===== config.mk =====
export PLATFORM = ihp-sg13g2
export DESIGN_NAME = grf_wb_arbiter
export DESIGN_NICKNAME = d
export VERILOG_FILES = /design/src/rtl/grf_wb_arbiter.sv
export SDC_FILE = /design/constraint.sdc
export NUM_CORES = 1
export LEC_CHECK = 0
export ABC_AREA = 1
export BUFFER_PORTS_ARGS = -buffer_cell sg13g2_buf_2
export CORE_MARGIN = 20
export CORE_UTILIZATION = 55
export DETAILED_ROUTE_END_ITERATION = 12
export PLACE_DENSITY = 0.85
export SKIP_CTS_REPAIR_TIMING = 1
export SLEW_MARGIN = 20
export SYNTH_ARGS = -nofsm -noshare
export SYNTH_HDL_FRONTEND = slang
export SYNTH_SLANG_ARGS = --single-unit

===== constraint.sdc =====
create_clock -name clk -period 6.2 [get_ports clk]
set_clock_uncertainty 0.1 [all_clocks]
set_input_delay 1.24 -clock clk [delete_from_list [all_inputs] [get_ports clk]]
set_output_delay 1.24 -clock clk [all_outputs]
set_load 0.1 [all_outputs]

===== src/rtl/grf_wb_arbiter.sv =====
// GRF write-port arbiter (pipeline W stage vs MDU) with MDU-pending scoreboard; optional trace via GRF_WB_TRACE_EN.
// Latency: one cycle from grant to grf_wa/wd/pc; stall/mdu_ready/pipe_hold are combinational.
// Backpressure: the pipeline is held when the MDU wins; the MDU waits at most STARVE_MAX cycles.
module grf_wb_arbiter #(
    parameter int STARVE_MAX = 4
) (
    input  logic        clk,
    input  logic        reset,
    input  logic        pipe_we,
    input  logic [4:0]  pipe_wa,
    input  logic [31:0] pipe_wd,
    input  logic [31:0] pipe_pc,
    output logic        pipe_hold,
    input  logic        mdu_valid,
    input  logic [4:0]  mdu_wa,
    input  logic [31:0] mdu_wd,
    input  logic [31:0] mdu_pc,
    output logic        mdu_ready,
    input  logic        sb_set,
    input  logic [4:0]  sb_set_wa,
    input  logic [4:0]  rd_a1,
    input  logic [4:0]  rd_a2,
    output logic        stall,
    output logic        mdu_inflight,
    output logic [4:0]  grf_wa,
    output logic [31:0] grf_wd,
    output logic [31:0] grf_pc
);

    localparam logic [3:0] STARVE_LIM = 4'(STARVE_MAX);

    logic [3:0]  cnt;
    logic [31:0] busy;
    logic [31:0] busy_nxt;
    logic        pipe_req;
    logic        mdu_req;
    logic        force_mdu;
    logic        grant_mdu;
    logic        grant_pipe;

    assign pipe_req   = pipe_we && (pipe_wa != 5'd0);
    assign mdu_req    = mdu_valid;
    assign force_mdu  = mdu_req && (cnt == STARVE_LIM);
    assign grant_mdu  = mdu_req && (!pipe_req || force_mdu);
    assign grant_pipe = pipe_req && !grant_mdu;

    assign mdu_ready    = grant_mdu;
    assign pipe_hold    = pipe_req && grant_mdu;
    assign stall        = busy[rd_a1] | busy[rd_a2];
    assign mdu_inflight = |busy;

    // Clear first, then set, so a relaunch onto the same GPR keeps it busy.
    always_comb begin
        busy_nxt = busy;
        if (grant_mdu)
            busy_nxt[mdu_wa] = 1'b0;
        if (sb_set && (sb_set_wa != 5'd0))
            busy_nxt[sb_set_wa] = 1'b1;
        busy_nxt[0] = 1'b0;
    end

    always_ff @(posedge clk or posedge reset) begin
        if (reset) begin
            cnt    <= 4'd0;
            busy   <= 32'd0;
            grf_wa <= 5'd0;
            grf_wd <= 32'd0;
            grf_pc <= 32'd0;
        end else begin
            busy <= busy_nxt;
            if (grant_mdu || !mdu_req)
                cnt <= 4'd0;
            else if (cnt < STARVE_LIM)
                cnt <= cnt + 4'd1;

            if (grant_mdu) begin
                grf_wa <= mdu_wa;
                grf_wd <= mdu_wd;
                grf_pc <= mdu_pc;
            end else if (grant_pipe) begin
                grf_wa <= pipe_wa;
                grf_wd <= pipe_wd;
                grf_pc <= pipe_pc;
            end else begin
                grf_wa <= 5'd0;
            end
        end
    end

`ifdef GRF_WB_TRACE_EN
    always @(posedge clk) begin
        if (!reset && grant_mdu && (mdu_wa != 5'd0))
            $display("@%h: $%d <= %h [MDU]", mdu_pc, mdu_wa, mdu_wd);
        else if (!reset && grant_pipe)
            $display("@%h: $%d <= %h", pipe_pc, pipe_wa, pipe_wd);
    end
`else
`endif

endmodule


==> flow_summary.ini, run 1 <==
[clock_tree]
clock_latency_ps = 340
cts_tree = built
clk_pin_slew_ps = 40
cts_sinks = 104
ctsHtreeMaxLevel = 4
root_buffer = buf_4
numCtsBuffers = 17
clockBufferDepth = 2

[critical_path]
crit_fanout = 8
critPathLaunch = rd_a2[2]
cp-endpoint = stall
r2r-start = cnt[0]$_DFFE_PP0P_
r2r_end = grf_wd[7]$_DFFE_PP0P_
arrival_ps = 2330
required_ps = 4860
cp-end-kind = output port
start_kind = input pin
r2r_cells = 12
regToRegSetupSlack_ps = 4000
critPathKind = in2out

[synthesis]
synth_nets = 882
yosysWarnings = 1
syn_area_per_cell_um2 = 14.5
ys_seq_elements = 104
synth.distinct_cells = 26
ys_seq_area_frac = 0.485
ys_top_cells_by_area = dfrbpq_1 49%, nand3_1 18%, nand2_1 16%
netlist_area_mm2 = 0.0105
synth_top_area_frac = 0.485
syn_inst = 724
yosys.area.top_type = dfrbpq_1

[floorplanning]
dieArea_mm2 = 0.0317
core_area_mm2 = 0.0182
die-height_um = 178
num_rows = 35
ios = 231
die_w_um = 178
start_util = 0.576
tap_cells = 0

[global_routing]
globalRouteOverflowTotal = 0
grt_max_degree = 17
grt_pass1_vias = 6081
track_usage = 0.113
antenna_found_initial = 0
grt_pass1_wl_mm = 40.6

[routing]
vias = 5969
drtIter0Drc = 279
detail_route.wl_per_cell_um = 26.8
vias_per_cell = 5.92
wl_mm = 27.0
dr.pass1.iters = 4
metal2Wirelength_mm = 13.7
wl_metal4_um = 907
drc = 0
drtAntennaViolNets = 0
wl_metal3_mm = 12.4

[final_layout]
antennaDiodeCount = 0
syn_to_final_growth_pct = 23.8
final_common_cell = buf_2
final_cell_mix = 230 x buf_2, 229 x nand2_1, 204 x nand3_1
nets = 1160
final_core_util = 0.713
fillerInstances = 925
drive_above_1_share = 0.252

[power]
ir_drop_v = 0.00440
power_density_mw_per_mm2 = 142
leakage_uw = 0.398

[sta]
setup_ws_ps = 2530
finalMaxSlewViolations = 0
hold_ws_ps = 202
fanout_violations = 1
finalSetupViolCount = 0
final_hold_viol_count = 0
fin_setup_tns_ps = 0
period_share = 0.592
fin_crit_ps = 3670
rsz0062_at_grt = no
worst_slew_pin_slew_ps = 416
fmax_mhz = 272
maxSlewHeadroom = 0.834

[placed_design]
port_buffers = 230
gp_congestion = 0.625
dp_hpwl_mm = 22.7
place_ws_ps = 2540

[min_path]
hp-start = cnt[3]$_DFFE_PP0P_
hold_class = reg2reg

[job]
cap_violations = 0

[status]
status = finished with violations
violations = fanout limit
worst max-delay path, stage by stage:
cell and delay, ps:
buf_2 80, buf_1 140, buf_1 190, a21oi_1 100, o21ai_1 50, nand3_1 90, nand2_1 50, nand2_1 50
nand3_1 40, nand2_1 50, nand2_1 40, buf_2 210
kinds of logic after synthesis:
group / share of synthesized area
AND/OR/NAND/NOR: 0.403
flip-flops: 0.485
buffers and inverters: 0.0664
AO/OA/AOI/OAI: 0.0420
XOR/XNOR: 0.00277
Yosys cell counts:
library cell / instances
nor2b_1: 4
inv_8: 1
buf_8: 8
buf_4: 5
nand3_1: 204
and4_1: 1
o21ai_1: 8
nor2_1: 14
xnor2_1: 1
nor3_2: 2
buf_2: 14
dfrbpq_1: 104
xor2_1: 1
inv_1: 25
nor3_1: 13
nand2b_1: 4
a21oi_1: 7
buf_1: 13
buf_16: 1
and2_1: 24
nor4_1: 11
nand2_1: 229
inv_2: 2
a21o_1: 24
nand4_1: 2
nor2_2: 2
where the power goes:
| part | internal, uW | switching (uW) |
|---|---|---|
| Sequential | 1020 | 59.5 |
| Combinational | 116 | 290 |
| Clock | 199 | 160 |
how the worst min path moves through the flow:
stage               slack [ps]            endpoint  cells after the start
finish                     200  cnt[3]$_DFFE_PP0P_                      2
CTS                        200  cnt[3]$_DFFE_PP0P_                      2
detailed placement         190  cnt[3]$_DFFE_PP0P_                      2
global placement           190  cnt[3]$_DFFE_PP0P_                      2
global route               230  cnt[2]$_DFFE_PP0P_                      2
floorplan                  170  cnt[3]$_DFFE_PP0P_                      2
cell type report:
class                   instances  area, um^2  area share
repair buffers                300        2590       0.200
multi-input cells             551        4700       0.362
clock inverters                 8        43.5     0.00335
flip-flops and latches        104        5090       0.392
clock buffers                  17         392      0.0302
inverters                      28         169      0.0130
through the flow:
stage               total power (uW)  instances  instance area (um^2)
global placement                1480        983                 12600
finish                          1840       1008                 13000
CTS                             1850       1008                 13000
detailed placement              1490        983                 12600
floorplan                       1360        724                 10500
global route                    1900       1008                 13000
routing by layer:
layer / vias up / share of wire / global-route usage
Metal5: - / 0.00070 / 0
Metal4: 2 / 0.034 / 0.00245
Metal1: 3070 / - / -
Metal2: 2735 / 0.51 / 0.277
Metal3: 162 / 0.46 / 0.185
state kept, by name, indices dropped and copies added, names as in the netlist:
name    count
cnt         4
grf_wa      5
grf_pc     32
grf_wd     32
busy       31
Note: power is estimated with default switching activity, not from simulation.
==> run 2, diff against run 1 <==
--- a/config.mk
+++ b/config.mk
@@ -8,9 +8,9 @@
 export ABC_AREA = 1
 export BUFFER_PORTS_ARGS = -buffer_cell sg13g2_buf_2
 export CORE_MARGIN = 20
-export CORE_UTILIZATION = 55
+export CORE_UTILIZATION = 47
 export DETAILED_ROUTE_END_ITERATION = 12
-export PLACE_DENSITY = 0.85
+export PLACE_DENSITY = 0.77
 export SKIP_CTS_REPAIR_TIMING = 1
 export SLEW_MARGIN = 20
 export SYNTH_ARGS = -nofsm -noshare
==> constraint.sdc (replaced) <==
create_clock -name clk -period 3.2 [get_ports clk]
set_clock_uncertainty 0.1 [all_clocks]
set_input_delay 0.64 -clock clk [delete_from_list [all_inputs] [get_ports clk]]
set_output_delay 0.64 -clock clk [all_outputs]
set_load 0.1 [all_outputs]
==> run 2 against run 1 <==
The run still ends with fanout limit unresolved. Die area rose by 13%. Cell count fell by 0.30%. Utilization fell by 8.9 points. Wire length rose by 4.5%. Largest cell class unchanged.
==> flow_summary.ini, run 2 (synthesis gave the netlist of run 1 again) <==
[sta]
finalSetupViolCount = 0
finalMaxSlewViolations = 0
rsz0062_at_grt = no
worst_slew_pin_slew_ps = 451
period_share = 0.783
fin_setup_tns_ps = 0
maxSlewHeadroom = 0.820
fanout_violations = 1
fmax_mhz = 399
final_hold_viol_count = 0
fin_crit_ps = 2510
setup_ws_ps = 693

[power]
leakage_uw = 0.580
power_density_mw_per_mm2 = 300
ir_drop_v = 0.0143

[clock_tree]
ctsHtreeMaxLevel = 4
cts_sinks = 104
clk_pin_slew_ps = 30
numCtsBuffers = 17
clockBufferDepth = 2
root_buffer = buf_8
clock_latency_ps = 290
cts_tree = built

[status]
status = finished with violations
violations = fanout limit

[final_layout]
final_cell_mix = 234 x buf_2, 229 x nand2_1, 204 x nand3_1
antennaDiodeCount = 0
nets = 1157
regArea_mm2 = 0.00509
fillerInstances = 1168
drive_above_1_share = 0.257
top_regs = grf_pc: 32 flops, grf_wd: 32 flops, busy: 31 flops
multi_input_area_mm2 = 0.00470
final_common_cell = buf_2
syn_to_final_growth_pct = 27.1

[critical_path]
cp-end-kind = output port
required_ps = 2460
arrival_ps = 1770
crit_fanout = 7
critPathKind = in2out
start_kind = input pin

[floorplanning]
tap_cells = 0
die_w_um = 189
num_rows = 38
die-height_um = 189
ios = 231
start_util = 0.491
dieArea_mm2 = 0.0359
core_area_mm2 = 0.0214

[placed_design]
place_ws_ps = 719
gp_congestion = 0.641
dp_hpwl_mm = 23.2
port_buffers = 230

[routing]
dr.pass1.iters = 4
detail_route.wl_per_cell_um = 28.1
drtIter0Drc = 364
wl_metal3_mm = 13.2
wl_mm = 28.2
wl_metal4_um = 535
drtAntennaViolNets = 0
metal2Wirelength_mm = 14.5
vias_per_cell = 5.85
drc = 0
vias = 5883

[global_routing]
globalRouteOverflowTotal = 0
grt_pass1_wl_mm = 42.8
grt_max_degree = 17
antenna_found_initial = 0
grt_pass1_vias = 6225
track_usage = 0.105

[min_path]
hold_class = reg2reg

[job]
cap_violations = 0
-- run 2: changes by cell type in the layout (fill, tap and decap cells not counted), sizes merged --
cell	before	now
buf	317	314
-- run 2: layer usage --
metal   global-route usage  vias to the layer above  part of all wire
Metal1                   -                     3066                 -
Metal2               0.255                     2705              0.51
Metal3               0.174                      112              0.47
Metal4            0.000124                        0             0.019
Metal5                   0                        -                 0
-- run 2: layout make-up --
class | count | area share
inverter | 28 | 0.0126
clock buffer | 17 | 0.0562
sequential | 104 | 0.382
timing repair buffer | 297 | 0.193
multi-input combinational | 551 | 0.353
clock inverter | 8 | 0.00326
-- run 2: per-stage QoR --
step / instance area [um^2] / hold WS, ps / util / total power [uW] / std cells
finish: 13300 / 197 / 0.624 / 4010 / 1005
global route: 13300 / 214 / 0.624 / 4140 / 1005
CTS: 13300 / 197 / 0.624 / 4020 / 1005
detailed placement: 12500 / 188 / 0.587 / 2880 / 980
global placement: 12500 / 183 / 0.587 / 2870 / 980
floorplan: 10500 / 168 / - / 2640 / 724
-- run 2: critical path, cell delays in order --
cell and delay [ps]:
buf_2 90, buf_1 160, buf_1 180, a21oi_1 100, o21ai_1 50, nand3_1 90
nand2_1 60, nand2_1 60, nand2b_1 50, nand2_1 50, nand2_1 40, buf_2 210
-- run 2: path summary, 6_finish.rpt --
kind	slack, ps	endpoint	cells past startpoint	start
min in group asynchronous	590	grf_pc[16]$_DFFE_PP0P_	2	reset
setup reg to reg	1270	grf_wd[16]$_DFFE_PP0P_	11	cnt[0]$_DFFE_PP0P_
hold reg to reg	200	cnt[3]$_DFFE_PP0P_	2	cnt[3]$_DFFE_PP0P_
setup / recovery	690	stall	12	rd_a2[2]
max in group asynchronous	1680	grf_pc[5]$_DFFE_PP0P_	5	reset
hold / removal	200	cnt[3]$_DFFE_PP0P_	2	cnt[3]$_DFFE_PP0P_
-- run 2: power by group --
group | switching [uW] | total [uW] | internal [uW]
registers | 108 | 2080 | 1970
logic | 564 | 790 | 226
clock network | 379 | 1130 | 755
